Note: the PDK is modified. The flow below ran on ASAP7 with modified .lib files, in which the cells' delays, pin capacitances and power were randomly rescaled. The results are therefore not those of the original ASAP7. The other PDK files (.lef, .gds, wire RC) are unchanged.

**config.mk**
```make
export PLATFORM = asap7
export DESIGN_NAME = gbt_xu5_link
export DESIGN_NICKNAME = d
export VERILOG_FILES = /design/src/rtl/gbt_xu5_link_pkg.sv /design/src/rtl/gbt_xu5_rx_aligner.sv /design/src/rtl/gbt_xu5_link.sv
export SDC_FILE = /design/constraint.sdc
export NUM_CORES = 1
export LEC_CHECK = 0
export ABC_AREA = 1
export BC_NLDM_LIB_FILES = /design/modified/asap7sc7p5t_AO_RVT_FF_nldm_211120.lib /design/modified/asap7sc7p5t_INVBUF_RVT_FF_nldm_220122.lib /design/modified/asap7sc7p5t_OA_RVT_FF_nldm_211120.lib /design/modified/asap7sc7p5t_SIMPLE_RVT_FF_nldm_211120.lib /design/modified/asap7sc7p5t_SEQ_RVT_FF_nldm_220123.lib
export BUFFER_PORTS_ARGS = -buffer_cell BUFx2_ASAP7_75t_R
export CORE_ASPECT_RATIO = 0.7
export CORE_MARGIN = 1
export CORE_UTILIZATION = 60
export CORNER = BC
export DETAILED_ROUTE_END_ITERATION = 12
export GPL_TIMING_DRIVEN = 0
export PLACE_DENSITY_LB_ADDON = 0.05
export SLEW_MARGIN = 5
export SYNTH_ARGS = -nofsm -noshare
export SYNTH_HDL_FRONTEND = slang
export SYNTH_SLANG_ARGS = --single-unit
export TNS_END_PERCENT = 100
```
**constraint.sdc**
```tcl
# times in ps, capacitances in fF
create_clock -name clk -period 2510 [get_ports clk]
set_clock_uncertainty 5 [all_clocks]
set_input_delay 125.5 -clock clk [delete_from_list [all_inputs] [get_ports clk]]
set_output_delay 125.5 -clock clk [all_outputs]
set_load 10 [all_outputs]
```
**src/rtl/gbt_xu5_link_pkg.sv**
```systemverilog
// Shared definitions for the XU5 GBT-style link: frame geometry, header,
// aligner state encoding and the frame check function.
package gbt_xu5_link_pkg;

  localparam int GBT_FRAME_W = 120;
  localparam int GBT_DATA_W  = 84;
  localparam logic [3:0] GBT_HEADER = 4'b0101;

  typedef enum logic [1:0] {
    ST_IDLE   = 2'd0,
    ST_SEARCH = 2'd1,
    ST_VERIFY = 2'd2,
    ST_LOCKED = 2'd3
  } gbt_state_t;

  function automatic logic [31:0] gbt_chk(input logic [GBT_DATA_W-1:0] d);
    return d[83:52] ^ d[51:20] ^ {d[19:0], 12'h000};
  endfunction

endpackage

```
**src/rtl/gbt_xu5_rx_aligner.sv**
```systemverilog
// Receive path: registers the transceiver word, rotates it by the current slip,
// hunts for header+check alignment, then delivers payloads while locked.
module gbt_xu5_rx_aligner
  import gbt_xu5_link_pkg::*;
#(
  parameter int LOCK_FRAMES   = 16,
  parameter int UNLOCK_ERRORS = 4,
  parameter int SLIP_WAIT     = 2
) (
  input  logic                   clk,
  input  logic                   rst,
  input  logic                   los,
  input  logic                   bitslip_reset,
  input  logic [GBT_FRAME_W-1:0] rx_frame,
  output logic [GBT_DATA_W-1:0]  data_received,
  output logic                   rx_valid,
  output logic                   link_ready,
  output logic [15:0]            rx_error_cnt,
  output logic [6:0]             slip,
  output gbt_state_t             state
);

  localparam logic [15:0] LOCK_N   = 16'(LOCK_FRAMES);
  localparam logic [15:0] UNLOCK_N = 16'(UNLOCK_ERRORS);
  localparam logic [7:0]  WAIT_N   = 8'(SLIP_WAIT);
  localparam logic [6:0]  SLIP_MAX = 7'd119;

  function automatic logic [15:0] sat_inc16(input logic [15:0] v);
    return (v == 16'hFFFF) ? v : v + 16'd1;
  endfunction

  function automatic logic [6:0] slip_inc(input logic [6:0] s);
    return (s == SLIP_MAX) ? 7'd0 : s + 7'd1;
  endfunction

  function automatic logic [GBT_FRAME_W-1:0] rotl(input logic [GBT_FRAME_W-1:0] f,
                                                  input logic [6:0] s);
    logic [2*GBT_FRAME_W-1:0] dbl;
    dbl = {f, f} << s;
    return dbl[2*GBT_FRAME_W-1:GBT_FRAME_W];
  endfunction

  logic [GBT_FRAME_W-1:0] rx_q_p1;
  logic [GBT_FRAME_W-1:0] aligned_p2;
  logic                   good_p2;

  logic [7:0]  wait_cnt, wait_nx;
  logic [15:0] good_cnt, good_nx;
  logic [15:0] bad_cnt, bad_nx;
  logic [15:0] err_nx;
  logic [6:0]  slip_nx;
  logic [GBT_DATA_W-1:0] data_nx;
  logic        vld_nx, ready_nx;
  gbt_state_t  state_nx;

  // Stage 1: capture raw transceiver word
  always_ff @(posedge clk or posedge rst) begin
    if (rst) rx_q_p1 <= '0;
    else     rx_q_p1 <= rx_frame;
  end

  // Stage 2: rotate by current slip and qualify the frame
  assign aligned_p2 = rotl(rx_q_p1, slip);
  assign good_p2    = (aligned_p2[119:116] == GBT_HEADER) &&
                      (aligned_p2[31:0] == gbt_chk(aligned_p2[115:32]));

  always_comb begin
    state_nx = state;
    slip_nx  = slip;
    wait_nx  = wait_cnt;
    good_nx  = good_cnt;
    bad_nx   = bad_cnt;
    err_nx   = rx_error_cnt;
    data_nx  = data_received;
    vld_nx   = 1'b0;
    ready_nx = link_ready;
    // Loss of light or a slip restart overrides every state.
    if (los || bitslip_reset) begin
      state_nx = ST_IDLE;
      slip_nx  = '0;
      wait_nx  = '0;
      good_nx  = '0;
      bad_nx   = '0;
      err_nx   = '0;
      ready_nx = 1'b0;
    end else begin
      case (state)
        ST_IDLE: state_nx = ST_SEARCH;
        ST_SEARCH: begin
          if (wait_cnt != 8'd0) begin
            wait_nx = wait_cnt - 8'd1;
          end else if (good_p2) begin
            good_nx = 16'd1;
            if (LOCK_N <= 16'd1) begin
              state_nx = ST_LOCKED;
              ready_nx = 1'b1;
              bad_nx   = '0;
            end else begin
              state_nx = ST_VERIFY;
            end
          end else begin
            slip_nx = slip_inc(slip);
            wait_nx = WAIT_N;
          end
        end
        ST_VERIFY: begin
          if (good_p2) begin
            good_nx = good_cnt + 16'd1;
            if (good_cnt + 16'd1 >= LOCK_N) begin
              state_nx = ST_LOCKED;
              ready_nx = 1'b1;
              bad_nx   = '0;
            end
          end else begin
            state_nx = ST_SEARCH;
            slip_nx  = slip_inc(slip);
            wait_nx  = WAIT_N;
            good_nx  = '0;
          end
        end
        ST_LOCKED: begin
          if (good_p2) begin
            data_nx = aligned_p2[115:32];
            vld_nx  = 1'b1;
            bad_nx  = '0;
          end else begin
            bad_nx = bad_cnt + 16'd1;
            err_nx = sat_inc16(rx_error_cnt);
            if (bad_cnt + 16'd1 >= UNLOCK_N) begin
              state_nx = ST_SEARCH;
              ready_nx = 1'b0;
              bad_nx   = '0;
              good_nx  = '0;
              wait_nx  = '0;
            end
          end
        end
        default: state_nx = ST_IDLE;
      endcase
    end
  end

  // Stage 3: aligner state, counters and delivered payload
  always_ff @(posedge clk or posedge rst) begin
    if (rst) begin
      state         <= ST_IDLE;
      slip          <= '0;
      wait_cnt      <= '0;
      good_cnt      <= '0;
      bad_cnt       <= '0;
      rx_error_cnt  <= '0;
      data_received <= '0;
      rx_valid      <= 1'b0;
      link_ready    <= 1'b0;
    end else begin
      state         <= state_nx;
      slip          <= slip_nx;
      wait_cnt      <= wait_nx;
      good_cnt      <= good_nx;
      bad_cnt       <= bad_nx;
      rx_error_cnt  <= err_nx;
      data_received <= data_nx;
      rx_valid      <= vld_nx;
      link_ready    <= ready_nx;
    end
  end

endmodule

```
**src/rtl/gbt_xu5_link.sv**
```systemverilog
// GBT-style link layer for the XU5 SFP1 channel: inline TX frame encoder plus
// the receive aligner; debug observability gated by DEBUG.
module gbt_xu5_link
  import gbt_xu5_link_pkg::*;
#(
  parameter int DEBUG         = 0,
  parameter int LOCK_FRAMES   = 16,
  parameter int UNLOCK_ERRORS = 4,
  parameter int SLIP_WAIT     = 2
) (
  input  logic                   clk,
  input  logic                   rst,
  input  logic                   sfp1_los_i,
  input  logic                   bitslip_reset_i,
  input  logic [GBT_DATA_W-1:0]  data_sent_i,
  output logic [GBT_FRAME_W-1:0] tx_frame_o,
  input  logic [GBT_FRAME_W-1:0] rx_frame_i,
  output logic [GBT_DATA_W-1:0]  data_received_o,
  output logic                   rx_valid_o,
  output logic                   link_ready_o,
  output logic [15:0]            rx_error_cnt_o,
  output logic [6:0]             rx_bitslip_o,
  output logic [1:0]             state_o
);

  logic [GBT_FRAME_W-1:0] tx_frame_p1;
  logic [6:0]             slip;
  gbt_state_t             state;

  // Stage 1: TX frame register; runs regardless of LOS
  always_ff @(posedge clk or posedge rst) begin
    if (rst) tx_frame_p1 <= '0;
    else     tx_frame_p1 <= {GBT_HEADER, data_sent_i, gbt_chk(data_sent_i)};
  end

  assign tx_frame_o = tx_frame_p1;

  gbt_xu5_rx_aligner #(
    .LOCK_FRAMES  (LOCK_FRAMES),
    .UNLOCK_ERRORS(UNLOCK_ERRORS),
    .SLIP_WAIT    (SLIP_WAIT)
  ) u_rx_aligner (
    .clk          (clk),
    .rst          (rst),
    .los          (sfp1_los_i),
    .bitslip_reset(bitslip_reset_i),
    .rx_frame     (rx_frame_i),
    .data_received(data_received_o),
    .rx_valid     (rx_valid_o),
    .link_ready   (link_ready_o),
    .rx_error_cnt (rx_error_cnt_o),
    .slip         (slip),
    .state        (state)
  );

  assign rx_bitslip_o = (DEBUG != 0) ? slip : 7'd0;
  assign state_o      = (DEBUG != 0) ? 2'(state) : 2'd0;

endmodule

```
**asap7_excerpts/config.mk**
```make
# Excerpt of asap7/config.mk
# The design's config.mk overrides what is set with ?=.
export DONT_USE_CELLS          = *x1p*_ASAP7* *xp*_ASAP7*
export DONT_USE_CELLS          += SDF* ICG*
export IO_PLACER_H             ?= M4
export IO_PLACER_V             ?= M5
export MIN_ROUTING_LAYER       ?= M2
export MIN_CLK_ROUTING_LAYER   ?= M4
export MAX_ROUTING_LAYER       ?= M7
```
**asap7_excerpts/tech.lef**
```lef
# Excerpt of asap7/lef/asap7_tech_1x_201209.lef
LAYER M1
  TYPE ROUTING ;
  DIRECTION VERTICAL ;
  PITCH 0.036 ;
  WIDTH 0.018 ;
END M1
LAYER M2
  TYPE ROUTING ;
  DIRECTION HORIZONTAL ;
  WIDTH 0.018 ;
  PITCH 0.045 0.036 ;
END M2
LAYER M3
  TYPE ROUTING ;
  DIRECTION VERTICAL ;
  PITCH 0.036 ;
  WIDTH 0.018 ;
END M3
LAYER M4
  TYPE ROUTING ;
  DIRECTION HORIZONTAL ;
  PITCH 0.048 ;
  WIDTH 0.024 ;
END M4
LAYER M5
  TYPE ROUTING ;
  DIRECTION VERTICAL ;
  PITCH 0.048 ;
  WIDTH 0.024 ;
END M5
LAYER M6
  TYPE ROUTING ;
  DIRECTION HORIZONTAL ;
  PITCH 0.064 ;
  WIDTH 0.032 ;
END M6
LAYER M7
  TYPE ROUTING ;
  DIRECTION VERTICAL ;
  PITCH 0.064 ;
  WIDTH 0.032 ;
  TYPE ROUTING ;
  DIRECTION VERTICAL ;
END M7
# Excerpt of asap7/lef/asap7sc7p5t_28_R_1x_220121a.lef
SITE asap7sc7p5t
  CLASS CORE ;
  SIZE 0.054 BY 0.270 ;
END asap7sc7p5t
```
**asap7_excerpts/setRC.tcl**
```tcl
# Excerpt of asap7/setRC.tcl
# kohm/um and fF/um, for estimates until the routed wires are extracted.
set_layer_rc -layer M2 -resistance 4.62311E-02 -capacitance 1.84542E-01
set_layer_rc -layer M3 -resistance 3.63251E-02 -capacitance 1.53955E-01
set_layer_rc -layer M4 -resistance 2.03083E-02 -capacitance 1.89434E-01
set_layer_rc -layer M5 -resistance 1.93005E-02 -capacitance 1.71593E-01
set_layer_rc -layer M6 -resistance 1.18619E-02 -capacitance 1.76146E-01
set_layer_rc -layer M7 -resistance 1.25311E-02 -capacitance 1.47030E-01
set_wire_rc -signal -resistance 3.23151E-02 -capacitance 1.73323E-01
set_wire_rc -clock -resistance 5.13971E-02 -capacitance 1.44549E-01
```
**asap7_excerpts/modified/cells.lib**
```liberty
/* modified .lib (not the original values) */
/* An excerpt, not the whole library; the values are the modified ones that the flow read. Cells:
   for some kinds of gate, the type with the most total area after synthesis of run 1. Some cells of
   the worst setup path after synthesis of run 1 are included. Delay tables are given for some arcs
   of that path, cut to the rows and columns near its slews and loads. Of an arc's conditions, only
   those that set its delay on the path are kept. The other tables are samples, cut to their first
   index points. All files have the units and conditions of the first. Everything else is left out.
   */
/* /design/modified/asap7sc7p5t_AO_RVT_FF_nldm_211120.lib (modified) */
library (asap7sc7p5t_AO_RVT_FF_nldm_211120) {
  delay_model : table_lookup;
  capacitive_load_unit (1,ff);
  leakage_power_unit : "1pW";
  time_unit : "1ps";
  voltage_unit : "1V";
  nom_voltage : 0.77;
  lu_table_template (delay_template_7x7_x1) {
    variable_1 : input_net_transition;
    variable_2 : total_output_net_capacitance;
  }
  power_lut_template (power_template_7x7_x1) {
    variable_1 : input_transition_time;
    variable_2 : total_output_net_capacitance;
  }
  cell (AOI21x1_ASAP7_75t_R) {
    area : 0.11664;
    leakage_power () {
      value : 85.6402;
    }
    pin (Y) {
      direction : output;
      function : "(!A1 * !B) + (!A2 * !B)";
      timing () {
        related_pin : "A2";
        timing_sense : negative_unate;
        timing_type : combinational;
        cell_fall (delay_template_7x7_x1) {
          index_1 ("20, 40");
          index_2 ("0.36, 0.72, 1.44, 2.88");
          values ( \
            "6.62361, 7.51387, 9.14268, 12.1102", \
            "8.01449, 9.12512, 11.1759, 14.6262" \
          );
        }
      }
      internal_power () {
        related_pin : "B";
        when : "(!A1 * !A2)";
        rise_power (power_template_7x7_x1) {
          index_1 ("5, 10");
          index_2 ("0.36, 0.72, 1.44");
          values ( \
            "0.217616, 0.22082, 0.22415", \
            "0.213954, 0.215731, 0.218867" \
          );
        }
      }
    }
    pin (A1) {
      direction : input;
      capacitance : 1.62412;
    }
    pin (A2) {
      direction : input;
      capacitance : 1.4276;
    }
    pin (B) {
      direction : input;
      capacitance : 1.62652;
    }
  }
}
/* /design/modified/asap7sc7p5t_INVBUF_RVT_FF_nldm_220122.lib (modified) */
library (asap7sc7p5t_INVBUF_RVT_FF_nldm_211120) {
  lu_table_template (delay_template_7x7_x1) {
    variable_1 : input_net_transition;
    variable_2 : total_output_net_capacitance;
  }
  cell (BUFx3_ASAP7_75t_R) {
    area : 0.08748;
    leakage_power () {
      value : 83.4976;
    }
    pin (Y) {
      direction : output;
      function : "A";
      timing () {
        related_pin : "A";
        timing_sense : positive_unate;
        timing_type : combinational;
        cell_fall (delay_template_7x7_x1) {
          index_1 ("5, 10");
          index_2 ("2.88, 5.76, 11.52, 23.04");
          values ( \
            "13.0964, 15.677, 20.2348, 28.8572", \
            "14.6308, 17.2049, 21.7645, 30.3999" \
          );
        }
      }
    }
    pin (A) {
      direction : input;
      capacitance : 0.735124;
    }
  }
  cell (INVx1_ASAP7_75t_R) {
    area : 0.04374;
    leakage_power () {
      value : 26.7453;
    }
    pin (Y) {
      direction : output;
      function : "!A";
      timing () {
        related_pin : "A";
        timing_sense : negative_unate;
        timing_type : combinational;
        cell_rise (delay_template_7x7_x1) {
          index_1 ("10, 20");
          index_2 ("1.44, 2.88, 5.76");
          values ( \
            "10.0883, 14.4764, 23.216", \
            "13.2878, 18.4854, 27.2296" \
          );
        }
      }
    }
    pin (A) {
      direction : input;
      capacitance : 0.683716;
    }
  }
}
/* /design/modified/asap7sc7p5t_OA_RVT_FF_nldm_211120.lib (modified) */
library (asap7sc7p5t_OA_RVT_FF_nldm_211120) {
  lu_table_template (delay_template_7x7_x1) {
    variable_1 : input_net_transition;
    variable_2 : total_output_net_capacitance;
  }
  power_lut_template (power_template_7x7_x1) {
    variable_1 : input_transition_time;
    variable_2 : total_output_net_capacitance;
  }
  cell (OAI21x1_ASAP7_75t_R) {
    area : 0.11664;
    leakage_power () {
      value : 53.1133;
    }
    pin (Y) {
      direction : output;
      function : "(!A1 * !A2) + (!B)";
      timing () {
        related_pin : "B";
        timing_sense : negative_unate;
        timing_type : combinational;
        when : "(!A1 * A2)";
        cell_fall (delay_template_7x7_x1) {
          index_1 ("20, 40, 80");
          index_2 ("1.44, 2.88, 5.76");
          values ( \
            "13.3823, 17.3661, 24.1534", \
            "16.8792, 22.0671, 30.5739", \
            "21.1701, 28.0557, 39.0481" \
          );
        }
      }
      internal_power () {
        related_pin : "B";
        when : "(!A1 * A2)";
        rise_power (power_template_7x7_x1) {
          index_1 ("5, 10, 20");
          index_2 ("0.72, 1.44, 2.88");
          values ( \
            "0.479714, 0.48899, 0.501891", \
            "0.468601, 0.474198, 0.486025", \
            "0.468734, 0.472982, 0.477407" \
          );
        }
      }
    }
    pin (A1) {
      direction : input;
      capacitance : 1.21443;
    }
    pin (A2) {
      direction : input;
      capacitance : 1.05734;
    }
    pin (B) {
      direction : input;
      capacitance : 1.35131;
    }
  }
}
/* /design/modified/asap7sc7p5t_SIMPLE_RVT_FF_nldm_211120.lib (modified) */
library (asap7sc7p5t_SIMPLE_RVT_FF_nldm_250407) {
  lu_table_template (delay_template_7x7) {
    variable_1 : input_net_transition;
    variable_2 : total_output_net_capacitance;
  }
  cell (AND2x2_ASAP7_75t_R) {
    area : 0.08748;
    cell_leakage_power : 84.9922;
    leakage_power () {
      value : 84.9922;
    }
    pin (Y) {
      direction : output;
      function : "(A * B)";
      timing () {
        related_pin : "A";
        timing_sense : positive_unate;
        timing_type : combinational;
        cell_rise (delay_template_7x7) {
          index_1 ("5, 10");
          index_2 ("1.44, 2.88");
          values ( \
            "19.6441, 23.0078", \
            "20.9553, 24.3158" \
          );
        }
      }
    }
    pin (A) {
      direction : input;
      capacitance : 0.537251;
    }
    pin (B) {
      direction : input;
      capacitance : 0.54816;
    }
  }
  cell (NAND2x1_ASAP7_75t_R) {
    area : 0.08748;
    cell_leakage_power : 55.4973;
    leakage_power () {
      value : 55.4973;
    }
    pin (Y) {
      direction : output;
      function : "(!A) + (!B)";
      timing () {
        related_pin : "A";
        timing_sense : negative_unate;
        timing_type : combinational;
        cell_rise (delay_template_7x7) {
          index_1 ("5, 10");
          index_2 ("0.72, 1.44");
          values ( \
            "11.6324, 14.6358", \
            "14.091, 17.1123" \
          );
        }
      }
    }
    pin (A) {
      direction : input;
      capacitance : 1.54294;
    }
    pin (B) {
      direction : input;
      capacitance : 1.54519;
    }
  }
  cell (NOR2x1_ASAP7_75t_R) {
    area : 0.08748;
    cell_leakage_power : 36.2396;
    leakage_power () {
      value : 36.2396;
    }
    pin (Y) {
      direction : output;
      function : "(!A * !B)";
      timing () {
        related_pin : "B";
        timing_sense : negative_unate;
        timing_type : combinational;
        cell_fall (delay_template_7x7) {
          index_1 ("10, 20, 40");
          index_2 ("0.72, 1.44");
          values ( \
            "7.80311, 9.97955", \
            "9.69132, 12.5692", \
            "12.2278, 15.9686" \
          );
        }
      }
    }
    pin (A) {
      direction : input;
      capacitance : 1.38359;
    }
    pin (B) {
      direction : input;
      capacitance : 1.40232;
    }
  }
  cell (OR2x2_ASAP7_75t_R) {
    area : 0.08748;
    cell_leakage_power : 61.9434;
    leakage_power () {
      value : 61.9434;
    }
    pin (Y) {
      direction : output;
      function : "(A) + (B)";
    }
    pin (A) {
      direction : input;
      capacitance : 0.660237;
    }
    pin (B) {
      direction : input;
      capacitance : 0.657848;
    }
  }
  cell (OR4x1_ASAP7_75t_R) {
    area : 0.10206;
    pin (Y) {
      direction : output;
      function : "(A) + (B) + (C) + (D)";
      timing () {
        related_pin : "B";
        timing_sense : positive_unate;
        timing_type : combinational;
        cell_fall (delay_template_7x7) {
          index_1 ("10, 20");
          index_2 ("0.72, 1.44");
          values ( \
            "22.4641, 25.0808", \
            "24.4118, 27.022" \
          );
        }
      }
    }
    pin (A) {
      direction : input;
      capacitance : 0.755469;
    }
    pin (B) {
      direction : input;
      capacitance : 0.705692;
    }
    pin (C) {
      direction : input;
      capacitance : 0.704184;
    }
    pin (D) {
      direction : input;
      capacitance : 0.725009;
    }
  }
  cell (TIEHIx1_ASAP7_75t_R) {
    area : 0.04374;
    cell_leakage_power : 0.510259;
    leakage_power () {
      value : 0.510259;
    }
    pin (H) {
      direction : output;
      function : "1";
    }
  }
  cell (XOR2x2_ASAP7_75t_R) {
    area : 0.16038;
    cell_leakage_power : 116.713;
    leakage_power () {
      value : 116.713;
    }
    pin (Y) {
      direction : output;
      function : "(A * !B) + (!A * B)";
      timing () {
        related_pin : "A";
        timing_sense : non_unate;
        timing_type : combinational;
        cell_rise (delay_template_7x7) {
          index_1 ("5, 10, 20, 40");
          index_2 ("1.44, 2.88, 5.76");
          values ( \
            "20.8891, 23.227, 27.2067", \
            "22.216, 24.5576, 28.5365", \
            "24.5237, 26.8672, 30.8486", \
            "27.9359, 30.2609, 34.2321" \
          );
        }
      }
    }
    pin (A) {
      direction : input;
      capacitance : 1.08545;
    }
    pin (B) {
      direction : input;
      capacitance : 1.1791;
    }
  }
}
/* /design/modified/asap7sc7p5t_SEQ_RVT_FF_nldm_220123.lib (modified) */
library (asap7sc7p5t_SEQ_RVT_FF_nldm_220123) {
  lu_table_template (delay_template_7x7) {
    variable_1 : input_net_transition;
    variable_2 : total_output_net_capacitance;
  }
  power_lut_template (passive_power_template_7x1) {
    variable_1 : input_transition_time;
  }
  cell (DFFASRHQNx1_ASAP7_75t_R) {
    area : 0.37908;
    leakage_power () {
      value : 207.831;
    }
    pin (QN) {
      direction : output;
      function : "IQN";
      timing () {
        related_pin : "CLK";
        timing_sense : non_unate;
        timing_type : rising_edge;
        cell_fall (delay_template_7x7) {
          index_1 ("5, 10");
          index_2 ("0.72, 1.44");
          values ( \
            "55.8793, 61.8743", \
            "58.2235, 64.2262" \
          );
        }
      }
    }
    pin (CLK) {
      direction : input;
      capacitance : 0.69435;
      internal_power () {
        when : "(!D * !RESETN * !SETN * !QN)";
        rise_power (passive_power_template_7x1) {
          index_1 ("5, 10, 20");
          values ( \
            "0.244185, 0.240652, 0.23723" \
          );
        }
      }
    }
    pin (D) {
      direction : input;
      capacitance : 0.860332;
    }
    pin (RESETN) {
      direction : input;
      capacitance : 1.10801;
    }
    pin (SETN) {
      direction : input;
      capacitance : 1.60695;
    }
    ff (IQN,IQNN) {
      clear : "!SETN";
      clocked_on : "CLK";
      next_state : "!D";
      preset : "!RESETN";
    }
  }
}
```
(results with the modified .lib)
# [The excerpt's cells in the synthesized netlist of run 1]
[synth_cells_by_type] cell="DFFASRHQNx1" count=374 total_area_um2=141.776
[synth_cells_by_type] cell="OAI21x1" count=930 total_area_um2=108.475
[synth_cells_by_type] cell="AOI21x1" count=867 total_area_um2=101.127
[synth_cells_by_type] cell="NOR2x1" count=533 total_area_um2=46.627
[synth_cells_by_type] cell="XOR2x2" count=133 total_area_um2=21.331
[synth_cells_by_type] cell="INVx1" count=367 total_area_um2=16.053
[synth_cells_by_type] cell="BUFx3" count=105 total_area_um2=9.185
[synth_cells_by_type] cell="OR2x2" count=67 total_area_um2=5.861
[synth_cells_by_type] cell="OR4x1" count=43 total_area_um2=4.389
[synth_cells_by_type] cell="NAND2x1" count=44 total_area_um2=3.849
[synth_cells_by_type] cell="AND2x2" count=43 total_area_um2=3.762
[synth_cells_by_type] cell="TIEHIx1" count=1 total_area_um2=0.044
[synth_cells_by_type] cell="other types (22)" count=552 total_area_um2=60.259
[synth_cells_by_type] cell="total" count=4059 total_area_um2=522.737

# [Worst setup path after synthesis of run 1, arc by arc]
# Ideal clock, no wire load.
[synth_path_start] kind="reg-to-reg" launch_clock_arrival_ps=0.0
[synth_arcs] cell="DFFASRHQNx1" pins="CLK -> QN" edges="rise -> fall" in_slew_ps=0.0 load_fF=1.41 arc_delay_ps=59.3 t_out_ps=59.3
[synth_arcs] cell="BUFx6f" pins="A -> Y" edges="fall -> fall" in_slew_ps=28.8 load_fF=7.46 arc_delay_ps=19.9 t_out_ps=79.1
[synth_arcs] cell="INVx3" pins="A -> Y" edges="fall -> rise" in_slew_ps=9.9 load_fF=3.56 arc_delay_ps=9.0 t_out_ps=88.2
[synth_arcs] cell="BUFx6f" pins="A -> Y" edges="rise -> rise" in_slew_ps=11.2 load_fF=13.20 arc_delay_ps=17.5 t_out_ps=105.7
[synth_arcs] cell="BUFx3" pins="A -> Y" edges="rise -> rise" in_slew_ps=15.8 load_fF=7.35 arc_delay_ps=19.7 t_out_ps=125.4
[synth_arcs] cell="BUFx3" pins="A -> Y" edges="rise -> rise" in_slew_ps=17.0 load_fF=10.65 arc_delay_ps=22.9 t_out_ps=148.2
[synth_arcs] cell="NOR2x1" pins="A -> Y" edges="rise -> fall" in_slew_ps=23.1 load_fF=2.11 arc_delay_ps=17.1 t_out_ps=165.3
[synth_arcs] cell="OAI21x1" pins="A2 -> Y" edges="fall -> rise" in_slew_ps=19.8 load_fF=1.60 arc_delay_ps=15.1 t_out_ps=180.4
[synth_arcs] cell="AOI21x1" pins="A1 -> Y" edges="rise -> fall" in_slew_ps=20.4 load_fF=0.68 arc_delay_ps=8.7 t_out_ps=189.0
[synth_arcs] cell="INVx1" pins="A -> Y" edges="fall -> rise" in_slew_ps=10.3 load_fF=2.85 arc_delay_ps=14.5 t_out_ps=203.5
[synth_arcs] cell="AOI21x1" pins="A2 -> Y" edges="rise -> fall" in_slew_ps=22.0 load_fF=1.06 arc_delay_ps=8.5 t_out_ps=212.0
[synth_arcs] cell="OAI21x1" pins="A2 -> Y" edges="fall -> rise" in_slew_ps=12.5 load_fF=1.60 arc_delay_ps=13.3 t_out_ps=225.3
[synth_arcs] cell="[... 2 more ...]"
[synth_arcs] cell="OAI21x1" pins="B -> Y" edges="rise -> fall" in_slew_ps=28.5 load_fF=2.47 arc_delay_ps=18.1 t_out_ps=274.7
[synth_arcs] cell="XOR2x2" pins="A -> Y" edges="fall -> rise" in_slew_ps=22.9 load_fF=1.00 arc_delay_ps=24.3 t_out_ps=299.0
[synth_arcs] cell="XOR2x2" pins="A -> Y" edges="rise -> rise" in_slew_ps=7.0 load_fF=2.56 arc_delay_ps=23.2 t_out_ps=322.3
[synth_arcs] cell="NOR2x1" pins="B -> Y" edges="rise -> fall" in_slew_ps=11.1 load_fF=1.41 arc_delay_ps=10.2 t_out_ps=332.4
[synth_arcs] cell="OR2x2" pins="B -> Y" edges="fall -> fall" in_slew_ps=17.0 load_fF=0.74 arc_delay_ps=17.0 t_out_ps=349.4
[synth_arcs] cell="OR3x1" pins="C -> Y" edges="fall -> fall" in_slew_ps=5.8 load_fF=2.82 arc_delay_ps=24.2 t_out_ps=373.6
[synth_arcs] cell="OR4x1" pins="B -> Y" edges="fall -> fall" in_slew_ps=17.0 load_fF=0.74 arc_delay_ps=23.9 t_out_ps=397.4
[synth_arcs] cell="BUFx3" pins="A -> Y" edges="fall -> fall" in_slew_ps=9.1 load_fF=7.23 arc_delay_ps=18.1 t_out_ps=415.5
[synth_arcs] cell="AOI21x1" pins="A2 -> Y" edges="fall -> rise" in_slew_ps=14.4 load_fF=11.00 arc_delay_ps=32.8 t_out_ps=448.4
[synth_arcs] cell="AOI211x1" pins="B -> Y" edges="rise -> fall" in_slew_ps=70.2 load_fF=6.70 arc_delay_ps=35.5 t_out_ps=483.9
[synth_arcs] cell="BUFx6f" pins="A -> Y" edges="fall -> fall" in_slew_ps=63.7 load_fF=10.57 arc_delay_ps=27.4 t_out_ps=511.2
[synth_arcs] cell="OAI21x1" pins="A2 -> Y" edges="fall -> rise" in_slew_ps=13.5 load_fF=0.86 arc_delay_ps=11.2 t_out_ps=522.4
[synth_path_end] arrival_time_ps=522.4 required_time_ps=2479.8 path_slack_ps=1957.4

(results with the modified .lib)
==> impl_metrics.ini, run 1 <==
[synth]
netlist_area_um2 = 523
avgSynthCellArea_um2 = 0.129
ys_warn_count = 1
yosysSeqAreaShare = 0.271
synthArstFlopShare = 1.00
synth_top_cell_by_area = DFFASRHQNx1
synth_cells = 4059
synth_cell_types = 34
synthFlopType = DFFASRHQNx1
synth-seq-cells = 374
ys_top_cells_by_area = DFFASRHQNx1 27%, OAI21x1 21%, AOI21x1 19%
yosysTopAreaCellShare = 0.271

[hold_path]
min_to = u_rx_aligner.rx_q_p1[15]
worstHoldPathCells = 1
hold_class = in -> reg
hp-start = rx_frame_i[15]

[route]
drtIter0Drc = 887
post-route-drc-count = 0
wl_mm = 19.4
vias = 46100
dr.pass1.iters = 7
routedWlPerCell_um = 3.77
ant_nets = 0
via_per_inst = 8.96

[cts]
clock_latency_ps = 77
cts_hold_buf = 0
cts-resized-gates = 0
cts_tree = built
clk_pin_slew_ps = 20
clk_path_buf_depth = 3
ctsRootBufferMaster = BUFx8
cts_buffers = 21
cts_max_level = 1
cts_num_sinks = 374
cts_setup_buffers = 0

[final_layout]
drive_gt1_frac = 0.214
n_fill_cell = 4919
layout_commonest_cell = OAI21x1
design_area_um2 = 589
stdcell_count = 5143
layout_common_cells = 930 x OAI21x1, 867 x AOI21x1, 533 x NOR2x1, 516 x BUFx2, 375 x TIEHIx1
n_antenna_cell = 0
syn_to_final_growth_pct = 12.7
multi_input_area_um2 = 337
regArea_um2 = 142
fin_nets = 5109

[timing]
timing.fmax_mhz = 1490
min_period_over_period = 0.267
setup_viol = 0
worst_slew_pin_slew_ps = 126
slew_viol_final = 0
setup_slack_ps = 1840
rsz0062_at_grt = false
hold_viol = 0
final.min_clock_period_ps = 670
fin_hold_ws_ps = 31.5
slew_headroom = 0.606
timing.setup.tns_ps = 0

[placed_design]
dp_cells = 5106
portBuffers = 427
pre_cts_ws_ps = 1870
dpl_cell_area_um2 = 580
gp_congestion = 0.812
dp_hpwl_mm = 16.5

[setup_path]
crit_path_start = u_rx_aligner.slip[2]
crit_arrival_ps = 714
worstReg2RegStart = u_rx_aligner.slip[2]
reg2reg_slack_ps = 1840
critPathKind = reg -> reg
worstPathRequired_ps = 2554
r2r_cells = 24
cp-end-kind = flip-flop
worstReg2RegEnd = u_rx_aligner.data_received[1]
cp-start-kind = flip-flop
critPathMaxFanout = 10

[die]
row_count = 91
io_pins = 439
die_h_um = 26.7
dieWidth_um = 37.3
die-area_um2 = 995
core_um2 = 865
initial_core_util = 0.604

[status]
status = completed

[global_route]
track_usage = 0.227
grt_overflow = 0
grt_pass1_vias = 39276
grt_first_pass_wirelength_mm = 26.3
grt_max_degree = 52

[run]
drv_cap = 0

[power]
leakage_nw = 245
pwr_density_cell_mw_per_mm2 = 1560
vdd_drop_max_v = 0.000730
-- worst max-delay path, cell delays in order, from the launching register on --
cell         delay (ps)
DFFASRHQNx1          69
BUFx3                23
INVx4                14
BUFx4f               23
BUFx3                31
BUFx3                32
OAI21x1              28
AOI21x1              12
OAI21x1              12
AOI21x1              22
NOR2x1               31
AOI21x1              21
XOR2x2               27
XOR2x2               22
NOR2x1               15
OR2x2                18
OR3x1                30
OR4x1                27
BUFx3                19
NOR2x2               29
INVx4                18
BUFx6f               20
BUFx6f               17
NOR2x1               14
AO21x1               13
-- stage by stage --
stage                util  total power [mW]
global route        0.681             0.932
global placement    0.667             0.710
detailed placement  0.670             0.709
floorplan               -             0.621
finish              0.681             0.918
CTS                 0.681             0.902
-- flip-flops by register name (all words and copies together) (netlist names) --
register / count
u_rx_aligner.wait_cnt: 8
u_rx_aligner.rx_valid: 1
u_rx_aligner.bad_cnt: 2
u_rx_aligner.link_ready: 1
u_rx_aligner.rx_q_p1: 120
u_rx_aligner.state: 2
u_rx_aligner.data_received: 84
u_rx_aligner.rx_error_cnt: 16
u_rx_aligner.good_cnt: 16
u_rx_aligner.slip: 7
tx_frame_o: 117
-- how the worst max path moves through the flow --
| stage | end | cells past startpoint |
|---|---|---|
| after CTS | u_rx_aligner.data_received[13] | 24 |
| final | u_rx_aligner.data_received[1] | 24 |
| after detailed placement | u_rx_aligner.good_cnt[4] | 24 |
| after global placement | tx_frame_o[62] | 2 |
| after global routing | u_rx_aligner.data_received[7] | 26 |
| after floorplan | tx_frame_o[0] | 1 |
-- layout make-up --
cell class | instances | share of cell area
Tap cell | 228 | 0.0113
Buffer | 289 | 0.0465
Clock inverter | 12 | 0.00369
Timing Repair Buffer | 435 | 0.0572
Inverter | 371 | 0.0279
Multi-Input combinational cell | 3023 | 0.572
Clock buffer | 25 | 0.0117
Sequential cell | 374 | 0.241
Tie cell | 386 | 0.0287
-- synthesized netlist by cell type (5+ instances only) --
cell and n:
OAI21x1 930, AOI21x1 867, NOR2x1 533, DFFASRHQNx1 374
INVx1 367, AO21x1 183, XOR2x2 133, BUFx3 105
BUFx2 89, OR2x2 67, NAND2x1 44, AND2x2 43
OR4x1 43, AOI211x1 38, BUFx4 33, XNOR2x2 32
BUFx6f 24, BUFx5 20, NOR3x1 20, OAI22x1 19
OR3x1 19, AND3x1 16, BUFx4f 15, AO22x1 12
AOI22x1 8, NOR2x2 7, OA21x2 5
-- metal layers --
layer / wire length [µm] / global-route usage / vias to the layer above
M7: 0 / 0 / -
M2: 5530 / 0.482 / 24427
M3: 7880 / 0.389 / 5465
M6: 181 / 0.00136 / 2
M1: - / - / 15113
M5: 844 / 0.0516 / 137
M4: 4940 / 0.210 / 956
-- power by group --
part / total, mW / internal (mW) / switching (mW) / leakage (nW)
clock network: 0.195 / 0.0922 / 0.102 / 5.21
registers: 0.136 / 0.124 / 0.0122 / 45.8
logic: 0.588 / 0.185 / 0.402 / 194
-- logic make-up (layout without fill, tap and decap cells) --
family,count (synthesis),after routing,share of synthesized area
other,2,386,0.000167
buffers and inverters,660,1132,0.0838
AO/OA/AOI/OAI,2062,2062,0.456
AND/OR/NAND/NOR,796,796,0.138
XOR/XNOR,165,165,0.0506
flip-flops,374,374,0.271
Note: power is estimated with default switching activity, not from simulation.
==> run 2, diff against run 1 <==
Settings changed: ABC_AREA 1 to 0, CORE_UTILIZATION 60 to 54.
Clock period 2510 ps to 540 ps, I/O delays scaled along.
(results with the modified .lib)
==> impl_metrics.ini, run 2 <==
[status]
status = complete, but fails checks
failed_checks = setup timing

[global_route]
grt_pass1_vias = 42149
track_usage = 0.255
grt_max_degree = 94
grt_overflow = 0
grt_first_pass_wirelength_mm = 27.3

[final_layout]
largest_register = u_rx_aligner.rx_q_p1
layout_common_cells = 1870 x BUFx2, 383 x INVx1, 375 x TIEHIx1, 374 x DFFASRHQNx1, 301 x OA211x2
syn_to_final_growth_pct = 42.3
stdcell_count = 5715
layout_commonest_cell = BUFx2
largest_reg_flops = 120
n_antenna_cell = 0
fin_util = 0.780
drive_gt1_frac = 0.607
fin_nets = 5694

[cts]
cts_tree = built
clk_path_buf_depth = 3
clk_pin_slew_ps = 17
cts_num_sinks = 374
cts_buffers = 20
ctsRootBufferMaster = BUFx8
cts_max_level = 1
clock_latency_ps = 78

[synth]
netlist_area_um2 = 427
yosysTopAreaCellShare = 0.332
ys_warn_count = 1
yosysSeqAreaShare = 0.332
synth-seq-cells = 374
synth_comb_area_leader = compound AO/OA/AOI/OAI gates
avgSynthCellArea_um2 = 0.131
ys_top_cells_by_count = 382 x INVx1, 374 x DFFASRHQNx1, 336 x OR3x1
synthFlopType = DFFASRHQNx1
yosys.area_share.simple = 0.210
yosysMostFrequentCell = INVx1
ys_top_cells_by_area = DFFASRHQNx1 33%, OA211x2 8.2%, AO33x2 7.0%
synth_top_cell_by_area = DFFASRHQNx1
synthArstFlopShare = 1.00
synth_compound_area_frac = 0.324
synth_adder_area_share = 0
synth_cell_types = 50
synthXorXnorAreaFrac = 0.0447
synth_cells = 3262

[hold_path]
hp-start = data_sent_i[71]
worstHoldPathCells = 6
hold_class = in -> reg
min_to = tx_frame_o[103]

[die]
dieWidth_um = 35.6
core_um2 = 779
row_count = 86
initial_core_util = 0.548
io_pins = 439
die-area_um2 = 909
die_h_um = 25.5

[setup_path]
worstReg2RegStart = u_rx_aligner.slip[1]
cp-start-kind = flip-flop
worstPathRequired_ps = 588
worstReg2RegEnd = u_rx_aligner.data_received[34]
cp_slowest_stage_delay_ps = 63
r2r_cells = 22
cp-end-kind = flip-flop
critPathKind = reg -> reg
reg2reg_slack_ps = -97
critPathMaxFanout = 8
cpMaxStageDelayCell = DFFASRHQNx1
worstPathCellList = BUFx3 > BUFx12f > BUFx12f > BUFx12f > NAND2x1 > OA211x2 > OR3x2 > AO33x2 > OAI21x1 > NAND2x1 > XNOR2x2 > OAI21x1 > OA222x2 > AND5x2 > NAND3x1 > OR5x2 > BUFx6f > NOR2x2 > BUFx6f > BUFx6f > AND3x1 > AO21x1
crit_arrival_ps = 685

[route]
drtIter0Drc = 3094
m2_length_mm = 4.88
m3_length_mm = 8.75
dr.pass1.iters = 8
via_per_inst = 9.40
vias = 53721
post-route-drc-count = 0
ant_nets = 0
m4_length_mm = 5.12
routedWlPerCell_um = 3.81
routed.top_layer = M7
wl_mm = 21.8

[timing]
timing.fmax_mhz = 1570
rsz0062_at_grt = true
slew_headroom = 0.0923
slew_viol_final = 0
worst_slew_pin_slew_ps = 290
hold_viol = 0
final.min_clock_period_ps = 637
min_period_over_period = 1.18
setup_viol = 137
setup_slack_ps = -96.6

[power]
pwr_density_cell_mw_per_mm2 = 4650
leakage_nw = 294
vdd_drop_max_v = 0.00384

[placed_design]
gp_congestion = 0.947
dp_hpwl_mm = 14.6
portBuffers = 427
dp_cells = 4293

[run]
drv_cap = 0
run 2: cell count changes after synthesis, moves of 88 or more:
cell	before	now
OA211x2	0	301
BUFx2	89	221
OAI21x1	930	81
OR3x1	19	336
AND3x1	16	127
NAND2x1	44	182
OA21x2	5	215
AOI21x1	867	25
NOR2x1	533	55
BUFx3	105	17
AO33x2	0	204
XOR2x2	133	32
run 2: per-stage QoR:
| stage | total power [mW] | cell area [µm²] | TNS, ps | worst slack, ps | hold WS (ps) |
|---|---|---|---|---|---|
| 5_1_grt | 2.85 | 608 | -10444 | -93.2 | 1.98 |
| 4_1_cts | 2.67 | 577 | -6833 | -68.0 | -42.9 |
| 6_report | 2.83 | 608 | -11194 | -96.6 | 1.12 |
| 2_1_floorplan | 1.33 | 446 | -851 | -37.4 | 6.74 |
| 3_5_place_dp | 1.51 | 485 | -11327 | -119 | 17.9 |
| 3_3_place_gp | 1.51 | 483 | -11568 | -118 | 17.9 |
run 2: final cells by class:
class / instances / area, µm²
timing repair buffer: 1820 / 138
buffer: 255 / 25.5
clock buffer: 28 / 8.49
tap: 216 / 6.30
sequential: 374 / 142
multi-input combinational: 2244 / 253
inverter: 385 / 17.1
tie: 386 / 16.9
clock inverter: 7 / 0.481
fill: 3611 / 171
run 2: cell families after synthesis:
kind of cell / count (synthesis)
simple gates: 972
compound gates: 1153
buf+inv: 642
other cells: 2
xor+xnor: 119
flops: 374
run 2: how the worst max path moves through the flow:
stage                     cells after the start                        endpoint            startpoint
final                                        22  u_rx_aligner.data_received[34]  u_rx_aligner.slip[1]
after detailed placement                     19        u_rx_aligner.good_cnt[1]  u_rx_aligner.slip[3]
after floorplan                              20        u_rx_aligner.good_cnt[6]  u_rx_aligner.slip[3]
after CTS                                    21    u_rx_aligner.rx_error_cnt[1]  u_rx_aligner.slip[1]
after global placement                       19       u_rx_aligner.good_cnt[13]  u_rx_aligner.slip[3]
after global routing                         23        u_rx_aligner.good_cnt[7]  u_rx_aligner.slip[1]
run 2: routing by layer:
layer,vias up,global-route usage
M1,16157,-
M2,25771,0.478
M3,7918,0.451
M4,2703,0.233
M5,1055,0.0725
M6,117,0.0615
M7,-,0.000496
run 2: timing repair:
action / 4_1_cts / 5_1_grt
hold buffers: 888 / 376
resized for setup: 236 / 47
endpoints found under the hold margin: 414 / 103
setup endpoints to repair: 137 / 137
cloned: 14 / 3
setup buffers: 96 / 13
pin swaps: 91 / 24
run 2: critical path: cells and delay by family, from the launching register on:
kind	cells	cell delay (ps)
AND/OR/NAND/NOR	8	220
flip-flops	1	63
XOR/XNOR	1	22
AO/OA/AOI/OAI	6	154
buffers and inverters	7	113
run 2: power by group:
part / total, mW / internal (mW) / switching, mW
Combinational: 1.22 / 0.558 / 0.660
Sequential: 0.618 / 0.581 / 0.0363
Clock: 0.992 / 0.516 / 0.476
